$ cat config.mk
export PLATFORM = ihp-sg13g2
export DESIGN_NAME = if_alu_seq
export DESIGN_NICKNAME = d
export VERILOG_FILES = /design/src/rtl/if_alu_seq.sv
export SDC_FILE = /design/constraint.sdc
export NUM_CORES = 1
export LEC_CHECK = 0
export BUFFER_PORTS_ARGS = -buffer_cell sg13g2_buf_2
export CAP_MARGIN = 20
export CELL_PAD_IN_SITES_DETAIL_PLACEMENT = 0
export CELL_PAD_IN_SITES_GLOBAL_PLACEMENT = 1
export CORE_MARGIN = 24
export CORE_UTILIZATION = 50
export DETAILED_ROUTE_END_ITERATION = 8
export PLACE_DENSITY = 0.86
export SETUP_SLACK_MARGIN = 0.3
export SLEW_MARGIN = 20
export SYNTH_ARGS = -nofsm -noshare
export SYNTH_HDL_FRONTEND = slang
export SYNTH_SLANG_ARGS = --single-unit
export TNS_END_PERCENT = 1
$ cat constraint.sdc
create_clock -name CLK -period 2.7 [get_ports CLK]
set_input_delay 0.54 -clock CLK [delete_from_list [all_inputs] [get_ports CLK]]
set_output_delay 0.54 -clock CLK [all_outputs]
set_load 0.02 [all_outputs]
$ cat src/rtl/if_alu_seq.sv
// if_alu_seq
// Sequential compare-and-update unit. An (A, B) operand pair is accepted over
// a valid/ready handshake. The pair then drives a two-stage update of the
// WA-bit working register temp, which starts at B[WA-1:0]:
//   A > B  : temp + A, then temp - A
//   A < B  : zext(temp) - B (truncated), then temp + A
//   A == B : temp * B[WA-1:0], then temp / A, then temp + 1
// The result is returned zero-extended on XOUT.
// Multiply is an iterative shift-add and divide is a restoring divider.
// Each of them takes exactly WA clock edges.
//
// Ports:
//   CLK        clock, rising edge
//   RST_N      asynchronous active-low reset
//   IN_VALID   operand pair valid
//   IN_READY   block can accept a pair (IDLE only)
//   A [WA]     operand A, unsigned
//   B [WB]     operand B, unsigned
//   OUT_VALID  XOUT holds a result (DONE state)
//   OUT_READY  consumer accepts the result
//   XOUT [WB]  result, temp zero-extended
//   BUSY       high in any state other than IDLE
//
// Optional feature, enabled by the macro IF_ALU_SEQ_SAT_EN:
//   Additions, the multiply and the final increment saturate at 2^WA-1.
//   Subtractions clamp at 0.
//   Without the macro, all arithmetic wraps modulo 2^WA.
module if_alu_seq #(
  parameter int WA = 8,
  parameter int WB = 16
) (
  input  logic          CLK,
  input  logic          RST_N,
  input  logic          IN_VALID,
  output logic          IN_READY,
  input  logic [WA-1:0] A,
  input  logic [WB-1:0] B,
  output logic          OUT_VALID,
  input  logic          OUT_READY,
  output logic [WB-1:0] XOUT,
  output logic          BUSY
);

  localparam int CW = (WA > 1) ? $clog2(WA) : 1;
`ifdef IF_ALU_SEQ_SAT_EN
  // The full product is kept so that overflow past WA bits can be detected.
  localparam int PW = 2 * WA;
`else
  localparam int PW = WA;
`endif

  typedef enum logic [2:0] {IDLE, S1, MUL, S2, DIV, FIN, DONE} state_t;

  state_t        state_reg, state_next;
  logic [WA-1:0] a_reg;
  logic [WB-1:0] b_reg;
  logic [WA-1:0] temp_reg;
  logic [WA-1:0] rem_reg;
  logic [PW-1:0] acc_reg, mcand_reg;
  logic [WA-1:0] mplier_reg;
  logic [CW-1:0] cnt_reg;

  logic          gt, lt, eq, last_step;
  logic [WA-1:0] add_res, sub_a_res, sub_b_res, inc_res, mul_res;
  logic [PW-1:0] acc_next;
  logic [WA:0]   div_shift;
  logic          div_ge;
  logic [WA-1:0] div_rem_next, div_quo_next;

  assign gt        = WB'(a_reg) > b_reg;
  assign lt        = WB'(a_reg) < b_reg;
  assign eq        = ~gt & ~lt;
  assign last_step = (cnt_reg == CW'(WA - 1));

  // Multiplier step.
  assign acc_next = mplier_reg[0] ? acc_reg + mcand_reg : acc_reg;

  // Restoring divider step.
  // The dividend/quotient shifts through temp_reg.
  // When the subtraction happens, the true remainder is below A, so a
  // WA-bit subtract is exact.
  // A == 0 makes every step subtract, so the quotient ends up all-ones.
  assign div_shift    = {rem_reg, temp_reg[WA-1]};
  assign div_ge       = div_shift >= {1'b0, a_reg};
  assign div_rem_next = div_ge ? div_shift[WA-1:0] - a_reg : div_shift[WA-1:0];
  assign div_quo_next = {temp_reg[WA-2:0], div_ge};

  always_comb begin
    add_res   = '0;
    sub_a_res = '0;
    sub_b_res = '0;
    inc_res   = '0;
    mul_res   = '0;
`ifdef IF_ALU_SEQ_SAT_EN
    add_res   = ({1'b0, temp_reg} + {1'b0, a_reg} > {1'b0, {WA{1'b1}}}) ?
                {WA{1'b1}} : temp_reg + a_reg;
    sub_a_res = (temp_reg < a_reg) ? '0 : temp_reg - a_reg;
    // If zext(temp) >= B, then B fits in WA bits, so the low-slice
    // subtract is exact.
    sub_b_res = (WB'(temp_reg) < b_reg) ? '0 : temp_reg - b_reg[WA-1:0];
    inc_res   = (&temp_reg) ? temp_reg : temp_reg + 1'b1;
    mul_res   = (|acc_next[PW-1:WA]) ? {WA{1'b1}} : acc_next[WA-1:0];
`else
    add_res   = temp_reg + a_reg;
    sub_a_res = temp_reg - a_reg;
    // Truncating (zext(temp) - B) to WA bits equals temp - B[WA-1:0] mod 2^WA.
    sub_b_res = temp_reg - b_reg[WA-1:0];
    inc_res   = temp_reg + 1'b1;
    mul_res   = acc_next[WA-1:0];
`endif
  end

  // State register.
  always_ff @(posedge CLK or negedge RST_N) begin
    if (!RST_N) state_reg <= IDLE;
    else        state_reg <= state_next;
  end

  // Next-state logic.
  always_comb begin
    state_next = state_reg;
    case (state_reg)
      IDLE:    if (IN_VALID) state_next = S1;
      S1:      state_next = eq ? MUL : S2;
      MUL:     if (last_step) state_next = DIV;
      S2:      state_next = DONE;
      DIV:     if (last_step) state_next = FIN;
      FIN:     state_next = DONE;
      DONE:    if (OUT_READY) state_next = IDLE;
      default: state_next = IDLE;
    endcase
  end

  // Datapath.
  always_ff @(posedge CLK or negedge RST_N) begin
    if (!RST_N) begin
      a_reg      <= '0;
      b_reg      <= '0;
      temp_reg   <= '0;
      rem_reg    <= '0;
      acc_reg    <= '0;
      mcand_reg  <= '0;
      mplier_reg <= '0;
      cnt_reg    <= '0;
    end else begin
      case (state_reg)
        IDLE: if (IN_VALID) begin
          a_reg    <= A;
          b_reg    <= B;
          temp_reg <= B[WA-1:0];
        end
        S1: begin
          if (gt)      temp_reg <= add_res;
          else if (lt) temp_reg <= sub_b_res;
          else begin
            acc_reg    <= '0;
            mcand_reg  <= PW'(temp_reg);
            mplier_reg <= b_reg[WA-1:0];
            cnt_reg    <= '0;
          end
        end
        MUL: begin
          acc_reg    <= acc_next;
          mcand_reg  <= mcand_reg << 1;
          mplier_reg <= mplier_reg >> 1;
          cnt_reg    <= last_step ? '0 : cnt_reg + 1'b1;
          if (last_step) begin
            temp_reg <= mul_res;
            rem_reg  <= '0;
          end
        end
        S2:  temp_reg <= gt ? sub_a_res : add_res;
        DIV: begin
          rem_reg  <= div_rem_next;
          temp_reg <= div_quo_next;
          cnt_reg  <= last_step ? '0 : cnt_reg + 1'b1;
        end
        FIN:     temp_reg <= inc_res;
        default: ;
      endcase
    end
  end

  assign IN_READY  = (state_reg == IDLE);
  assign BUSY      = (state_reg != IDLE);
  assign OUT_VALID = (state_reg == DONE);
  assign XOUT      = OUT_VALID ? WB'(temp_reg) : '0;

endmodule

==> results of run 1 <==
==> where the power goes <==
| group | switching [uW] | internal [uW] |
|---|---|---|
| Sequential | 349 | 2060 |
| Combinational | 2170 | 1510 |
| Clock | 394 | 897 |
| Total | 2920 | 4470 |
==> path summary, 6_finish.rpt <==
path / startpoint / to / slack, ns
max: a_reg[0] / temp_reg[7] / 0.64
min: rem_reg[0] / rem_reg[0] / 0.30
max reg2reg: a_reg[0] / temp_reg[7] / 0.64
min reg2reg: rem_reg[0] / rem_reg[0] / 0.30
max in group asynchronous: RST_N / mplier_reg[1] / 1.62
min in group asynchronous: RST_N / a_reg[6] / 0.53
==> cell families (layout without fill, tap and decap cells) <==
logic type | count (synthesis) | in the layout
AOI/OAI and AO/OA | 194 | 194
xor gates and xnor gates | 53 | 53
buffers and inverters | 129 | 182
DFF | 70 | 70
muxes | 38 | 38
other | 1 | 8
and+or+nand+nor | 305 | 305
==> final cells by class <==
class / count / area, sq um
tie: 8 / 58.1
clock inverter: 10 / 54.4
sequential: 70 / 3430
multi-input combinational: 590 / 6230
fill: 1194 / 9470
inverter: 50 / 276
clock buffer: 17 / 749
timing repair buffer: 105 / 831
==> Yosys cell counts (all sizes together) <==
cell | n | area (sq um)
and4 | 4 | 59.9
a221oi | 43 | 624
dfrbpq | 70 | 3430
nor2b | 16 | 156
nor3 | 30 | 287
tielo | 1 | 7.26
nor4 | 7 | 87.1
a21o | 15 | 191
nand2b | 19 | 178
nand3b | 8 | 102
and2 | 11 | 99.8
a21oi | 46 | 434
nand3 | 21 | 191
buf | 79 | 880
o21ai | 72 | 653
and3 | 6 | 76.2
a22oi | 18 | 195
nand2 | 73 | 533
or2 | 12 | 109
nand4 | 8 | 87.1
nor2 | 82 | 602
or3 | 6 | 78.0
xor2 | 11 | 160
inv | 50 | 276
mux2 | 38 | 689
xnor2 | 42 | 610
or4 | 2 | 29.0
==> through the flow <==
stage          total power, uW  hold WS (ns)
5_1_grt                   7870         0.308
4_1_cts                   7350         0.296
3_3_place_gp              5910         0.272
6_report                  7380         0.299
2_1_floorplan             5370         0.262
3_5_place_dp              6020         0.287
==> tightest hold or removal path, cell delays in order, from the launching register on <==
cell and delay (ns):
dfrbpq_1 0.17, nand2_1 0.04, o21ai_1 0.05
==> layer usage <==
metal | wire length [um] | part of all wire | GRT usage
Metal2 | 11900 | 0.49 | 0.214
Metal3 | 10700 | 0.44 | 0.132
Metal4 | 1520 | 0.063 | 0.00414
Metal5 | 46 | 0.0019 | 0
==> summary.txt, run 1 <==
Outcome
  – Status: finished with violations
  – Failing checks: max-fanout violations

Floorplanning
  – IO Pins: 47
  – Row count: 38
  – Tapcell Cnt: 0
  – Die area: 0.0381 sq mm
  – Die Wd: 195 um
  – Core area: 0.0211 sq mm
  – Die Y: 195 um
  – Initial Util: 0.513

Worst setup path
  – WP buf/inv: 1
  – CP top delay family: compound AO/OA/AOI/OAI gates
  – Critical Path RT: 2.87 ns
  – Crit-path max FO: 8
  – Worst setup SP type: flip-flop
  – Setup CP Type: flip-flop to flip-flop
  – Crit-path cells: buf_1 -> a21o_1 -> a221oi_1 -> nor3_2 -> o21ai_1 -> a21o_1 -> o21ai_1 -> nor4_1 -> mux2_1 -> a22oi_1
  – Worst path depth: 10
  – CP Capture Type: flip-flop
  – Largest stage delay on the critical path: 0.43 ns
  – Worst R2R Path Depth: 10
  – Critical Path AT: 2.23 ns
  – Critical Path Slowest Stage Cell: a221oi_1

CTS
  – Post-cts sizing count: 0
  – Worst-Skew Late Latency: 0.30 ns
  – Post-CTS setup buffers: 0
  – CTS tree: built
  – Clock-pin slew on the worst setup and hold paths: 0.03 ns
  – Clock Path Buffers: 2
  – CTS sink cnt: 70
  – Root Driver: buf_8
  – H-tree levels: 4
  – Post-CTS Hold Buffers: 0
  – Number of CTS-inserted buffers: 17

Synthesis
  – Post-synthesis instance total: 790
  – Xor/xnor share of the synthesized area: 0.0711
  – Synth cell types: 41
  – Multiplexer share of the synthesized area: 0.0637
  – Synth Warn #: 1
  – Average size of a mapped cell: 13.7 sq um
  – Compound-gate portion of the synthesized area: 0.194
  – Sequential-to-total area share from yosys stat: 0.317
  – Simple-gate share of the synthesized area: 0.247
  – Largest family of logic cells by synthesized area: simple AND/OR/NAND/NOR gates
  – Synthesized flop and latch total: 70
  – Post-synthesis cell area: 0.0108 sq mm

Timing
  – Max Freq: 486 MHz
  – Worst slew margin: 0.784
  – Period utilization: 0.762
  – RSZ-0062 raised after global routing: no
  – Worst-margin pin slew: 0.542 ns
  – Final Setup Violations: 0
  – Minimum clock period: 2.06 ns
  – Max-fanout violation count: 1
  – Final TNS setup: 0 ns
  – Worst setup margin: 0.644 ns
  – Max-slew violation count: 0
  – Fin. Hold Viols: 0
  – Clk_skew: 0.00711 ns

Drt
  – Drt pass-1 iters: 5
  – Routed WL per cell: 28.5 um
  – Post-route ant nets: 0
  – Final wirelength: 24200 um
  – Initial drt markers: 465
  – DRC viols: 0
  – Vias/cell: 6.92
  – Via count: 5881

Placement
  – Hpwl dp: 19000 um
  – Inst Count DP: 823
  – Routability cong.: 0.531
  – Placed cell area: 0.0108 sq mm
  – Pre-CTS WS: 0.705 ns
  – Port bufs: 38

Final layout
  – Commonest non-fill, non-tap cell in the layout: nor2_1
  – Ant diodes: 0
  – Area Overhead vs Synth: 7.44%
  – Most frequent cells in the layout: nor2_1 (80), nand2_1 (72), o21ai_1 (72)
  – Design area: 0.0116 sq mm
  – Share of cells above drive strength 1: 0.0847
  – Final nets: 870
  – Max reg flops: 16
  – Post-Route Utilization: 0.551
  – Non-filler cells, final: 850

Min path
  – Worst min path class: flip-flop to flip-flop
  – Worst Hold Depth: 2

Power and ir drop
  – Peak supply drop: 5.26 mV
  – Pwr dens: 635 mW/mm^2
  – Pleak: 0.656 uW

Flow run
  – Maxcap violations: 0

Global route
  – Vias in the first global route: 5667
  – GRT overflow: 0
  – First-pass GRT wire length: 37800 um
  – Largest net degree at the start of global routing: 17
  – Initial antenna violation count: 0
  – Total GRT Usage: 0.0851
(Power assumes the default switching activity.)
==> inputs of run 2 (changes only) <==
Settings changed: CORE_UTILIZATION 50 to 44, PLACE_DENSITY 0.86 to 0.8.
Clock period 2.7 ns to 1.7 ns, I/O delays scaled along.
==> summary.txt, run 2 (synthesis results as in run 1) <==
Outcome
  – Status: finished with violations
  – Failing checks: max-fanout violations, negative setup slack

Timing
  – Period utilization: 1.00
  – Max-fanout violation count: 1
  – Fin. Hold Viols: 0
  – Max-slew violation count: 0
  – Worst-margin pin slew: 0.450 ns
  – Minimum clock period: 1.71 ns
  – Max Freq: 586 MHz
  – Worst setup margin: -0.00637 ns
  – Clk_skew: 0.0336 ns
  – Final Setup Violations: 1
  – Worst slew margin: 0.821
  – RSZ-0062 raised after global routing: yes

CTS
  – CTS sink cnt: 70
  – Worst-Skew Late Latency: 0.32 ns
  – Root Driver: buf_8
  – Clock-pin slew on the worst setup and hold paths: 0.03 ns
  – CTS tree: built
  – Clock Path Buffers: 2
  – H-tree levels: 4
  – Number of CTS-inserted buffers: 17

Worst setup path
  – Crit-path cells: or2_1 -> a221oi_1 -> buf_2 -> buf_1 -> a21oi_2 -> or3_2 -> nor2_2 -> xnor2_1 -> a221oi_1 -> mux2_1 -> a21o_1
  – Critical Path AT: 1.90 ns
  – Largest stage delay on the critical path: 0.23 ns
  – Worst R2R Path Depth: 11
  – CP Capture Type: flip-flop
  – Worst setup SP type: flip-flop
  – Critical Path Slowest Stage Cell: a221oi_1
  – Critical Path RT: 1.90 ns
  – Crit-path most repeated cell: a221oi_1
  – Crit-path max FO: 5
  – Setup CP Type: flip-flop to flip-flop

Drt
  – Post-route ant nets: 0
  – Routed WL per cell: 29.1 um
  – DRC viols: 0
  – Via count: 6302
  – Vias/cell: 6.70
  – Initial drt markers: 389
  – Drt pass-1 iters: 5
  – Final wirelength: 27400 um

Placement
  – Port bufs: 38
  – Placed cell area: 0.0114 sq mm
  – Hpwl dp: 21500 um
  – Routability cong.: 0.547

Floorplanning
  – Initial Util: 0.457
  – Core area: 0.0237 sq mm
  – Row count: 40
  – Die Wd: 205 um
  – IO Pins: 47
  – Die Y: 205 um
  – Die area: 0.0420 sq mm
  – Tapcell Cnt: 0

Power and ir drop
  – Peak supply drop: 17.8 mV
  – Pleak: 0.755 uW
  – Pwr dens: 997 mW/mm^2

Final layout
  – Max reg flops: 16
  – Design area: 0.0130 sq mm
  – Share of cells above drive strength 1: 0.198
  – Final nets: 960
  – Commonest non-fill, non-tap cell in the layout: buf_1
  – Ant diodes: 0
  – Post-Route Utilization: 0.549
  – Area Overhead vs Synth: 19.9%
  – Most frequent cells in the layout: buf_1 (112), nor2_1 (74), o21ai_1 (72)

Global route
  – Vias in the first global route: 6098
  – Initial antenna violation count: 0
  – First-pass GRT wire length: 42100 um
  – Total GRT Usage: 0.0868
  – Largest net degree at the start of global routing: 17
  – GRT overflow: 0

Flow run
  – Maxcap violations: 0

Min path
  – Worst Hold Depth: 2
  – Worst min path class: input port to flip-flop
[run 2: cell types whose count changed in the layout (fill, tap and decap cells not counted), moves of 8 or more]
cell      change
buf_4         +8
dfrbpq_2     +24
buf_1        +45
buf_2        +19
nor3_2       +14
nor3_1       -14
dfrbpq_1     -24
buf_8        +16
[run 2: power breakdown]
part	switching [uW]	total (uW)	internal (uW)
combinational	3910	6990	3080
clock	625	2060	1430
sequential	560	3890	3330
total	5090	12900	7840
[run 2: worst paths after layout]
| check | start | to | slack [ns] |
|---|---|---|---|
| max in group asynchronous | RST_N | mplier_reg[6] | 0.94 |
| max reg2reg | a_reg[6] | temp_reg[2] | -0.006 |
| min | A[5] | a_reg[5] | 0.23 |
| min reg2reg | rem_reg[0] | rem_reg[0] | 0.30 |
| min in group asynchronous | RST_N | rem_reg[6] | 0.28 |
| max | a_reg[6] | temp_reg[2] | -0.006 |
[run 2: final cells by class]
| type | count | area (sq um) |
|---|---|---|
| clock buffer | 17 | 749 |
| clock inverter | 10 | 54.4 |
| sequential | 70 | 3470 |
| multi-input combinational | 590 | 6440 |
| inverter | 50 | 288 |
| fill | 1329 | 10700 |
| tie | 8 | 58.1 |
| timing repair buffer | 195 | 1910 |
[run 2: per-stage QoR]
| stage | setup slack, ns | cells | total power [uW] | hold slack [ns] | setup TNS, ns |
|---|---|---|---|---|---|
| 6_report | -0.00637 | 940 | 12900 | 0.226 | -0.00637 |
| 5_1_grt | -0.137 | 940 | 13700 | 0.167 | -0.821 |
| 4_1_cts | 0.00247 | 930 | 12600 | 0.219 | 0 |
| 3_5_place_dp | -0.0687 | 885 | 10100 | 0.288 | -0.442 |
| 3_3_place_gp | -0.00346 | 885 | 9900 | 0.279 | -0.00346 |
| 2_1_floorplan | 0.108 | 797 | 8530 | 0.262 | 0 |
[run 2: critical path: cells and delay by family, from the launching register on]
kind / cells / cell delay, ns
AO/OA/AOI/OAI: 4 / 0.53
XOR/XNOR: 1 / 0.08
buffers and inverters: 2 / 0.20
flip-flops: 1 / 0.20
multiplexers: 1 / 0.22
AND/OR/NAND/NOR: 3 / 0.38
[run 2: repair_timing]
item,CTS,global route
endpoints found under the setup margin,54,65
pin swaps,53,52
setup buffers,18,10
hold buffers,0,0
gates resized for setup,88,24
[run 2: routing by layer]
metal	GRT usage	wire, um
Metal2	0.219	13800
Metal5	0	21
Metal3	0.135	12000
Metal4	0.00262	1590
==> inputs of run 3 (changes only) <==
Settings changed: PLACE_DENSITY 0.8 to 0.82.
==> summary.txt, run 3 (synthesis results as in run 1) <==
Outcome
  – Status: finished with violations
  – Failing checks: max-fanout violations, negative setup slack

Final layout
  – Area Overhead vs Synth: 17.0%
  – Max reg flops: 16
  – Final nets: 976
  – Design area: 0.0127 sq mm
  – Share of cells above drive strength 1: 0.142
  – Ant diodes: 0
  – Post-Route Utilization: 0.535
  – Commonest non-fill, non-tap cell in the layout: buf_1
  – Most frequent cells in the layout: buf_1 (137), nor2_1 (78), o21ai_1 (72)
  – Non-filler cells, final: 956

Power and ir drop
  – Reg power frac: 0.301
  – Pint: 7690 uW
  – Pwr dens: 1000 mW/mm^2
  – Sw frac: 0.394
  – Pleak: 0.758 uW
  – Net Switching: 4990 uW
  – Peak supply drop: 23.8 mV
  – Combinational Power Share: 0.539
  – Clock power share: 0.160

CTS
  – Root Driver: buf_8
  – Number of CTS-inserted buffers: 17
  – Worst-Skew Late Latency: 0.30 ns
  – Clock-pin slew on the worst setup and hold paths: 0.03 ns
  – CTS sink cnt: 70
  – H-tree levels: 4
  – CTS tree: built
  – Clock Path Buffers: 2

Placement
  – Inst Count DP: 894
  – Port bufs: 38
  – Placed cell area: 0.0114 sq mm
  – Routability cong.: 0.544
  – Hpwl dp: 20800 um

Global route
  – GRT overflow: 0
  – Vias in the first global route: 5990
  – Initial antenna violation count: 0
  – Total GRT Usage: 0.0830
  – Largest net degree at the start of global routing: 17
  – First-pass GRT wire length: 40400 um

Worst setup path
  – Critical Path RT: 1.88 ns
  – Critical Path Slowest Stage Cell: dfrbpq_1
  – Crit-path cells: buf_4 -> nand2_1 -> nor2b_1 -> a221oi_1 -> buf_2 -> buf_1 -> nor2_2 -> xnor2_1 -> a221oi_1 -> mux2_1 -> a21o_1
  – Largest stage delay on the critical path: 0.26 ns
  – Crit-path max FO: 5
  – Worst setup SP type: flip-flop
  – Setup CP Type: flip-flop to flip-flop
  – Crit-path most repeated cell: a221oi_1
  – CP Capture Type: flip-flop
  – Critical Path AT: 1.95 ns

Drt
  – Drt pass-1 iters: 5
  – Routed WL per cell: 27.6 um
  – Post-route ant nets: 0
  – DRC viols: 0
  – Final wirelength: 26400 um
  – Via count: 6334
  – Vias/cell: 6.63
  – Initial drt markers: 484

Floorplanning
  – Tapcell Cnt: 0
  – Initial Util: 0.457
  – Die area: 0.0420 sq mm
  – Die Wd: 205 um
  – Row count: 40
  – Core area: 0.0237 sq mm
  – IO Pins: 47
  – Die Y: 205 um

Timing
  – Max Freq: 568 MHz
  – Worst-margin pin slew: 0.324 ns
  – Worst setup margin: -0.0618 ns
  – Final Setup Violations: 5
  – Fin. Hold Viols: 0
  – Final TNS setup: -0.155 ns
  – Max-slew violation count: 0
  – Worst slew margin: 0.871
  – Minimum clock period: 1.76 ns
  – RSZ-0062 raised after global routing: yes
  – Clk_skew: 0.0102 ns
  – Worst hold margin: 0.233 ns
  – Period utilization: 1.04
  – Max-fanout violation count: 1

Flow run
  – Maxcap violations: 0

Min path
  – Worst min path class: input port to flip-flop
run 3: changes by cell type in the layout (fill, tap and decap cells not counted), moves of 4 or more:
| cell | before | now |
|---|---|---|
| dfrbpq_2 | 24 | 8 |
| buf_8 | 17 | 4 |
| nor2_2 | 8 | 4 |
| dfrbpq_1 | 46 | 62 |
| inv_2 | 9 | 3 |
| buf_1 | 112 | 137 |
| nor2_1 | 74 | 78 |
| nor3_1 | 14 | 26 |
| buf_2 | 57 | 63 |
| inv_1 | 51 | 56 |
| nor3_2 | 16 | 4 |
run 3: power groups by stage:
stage                     clock (uW)  combinational, uW  sequential (uW)
after floorplan                    0               5030             3500
after global placement             0               6060             3770
after detailed placement           0               6250             3800
after CTS                       2060               6430             3810
after global routing            2130               7500             3890
final                           2030               6830             3820
run 3: worst paths after layout:
path,start,endpoint,slack [ns],cells after the start
min in group asynchronous,RST_N,mplier_reg[7],0.27,1
max,b_reg[4],temp_reg[2],-0.06,11
max in group asynchronous,RST_N,mplier_reg[1],0.94,3
min reg2reg,rem_reg[0],rem_reg[0],0.30,2
max reg2reg,b_reg[4],temp_reg[2],-0.06,11
min,A[7],a_reg[7],0.23,2
run 3: area by class of cell:
| type | count | area [sq um] |
|---|---|---|
| Clock buffer | 17 | 749 |
| Clock inverter | 10 | 54.4 |
| Fill cell | 1378 | 11000 |
| Inverter | 50 | 283 |
| Multi-Input combinational cell | 590 | 6320 |
| Sequential cell | 70 | 3440 |
| Tie cell | 8 | 58.1 |
| Timing Repair Buffer | 211 | 1750 |
run 3: per-layer routing:
| layer | vias to the layer above | global-route usage | wire length (um) |
|---|---|---|---|
| Metal1 | 3106 | - | - |
| Metal2 | 2937 | 0.209 | 13300 |
| Metal3 | 291 | 0.130 | 11500 |
| Metal4 | 0 | 0.00168 | 1580 |
| Metal5 | - | 0 | 0 |
run 3: per-stage QoR:
stage	power, uW	worst slack, ns
after floorplan	8530	0.108
after global routing	13500	-0.145
after detailed placement	10000	-0.108
final	12700	-0.0618
after CTS	12300	0.0545
after global placement	9840	-0.0186
run 3: repair_timing:
action	4_1_cts	5_1_grt
hold buffers	0	0
pin swaps	18	30
endpoints found under the hold margin	0	0
setup endpoints to repair	75	78
resized for setup	20	28
setup buffers	14	21
run 3: worst max-delay path: cells and delay by family (launching register included):
kind                   cells  cell delay, ns
XOR/XNOR                   1            0.10
AO/OA/AOI/OAI              3            0.51
multiplexers               1            0.21
AND/OR/NAND/NOR            3            0.19
buffers and inverters      3            0.38
flip-flops                 1            0.26
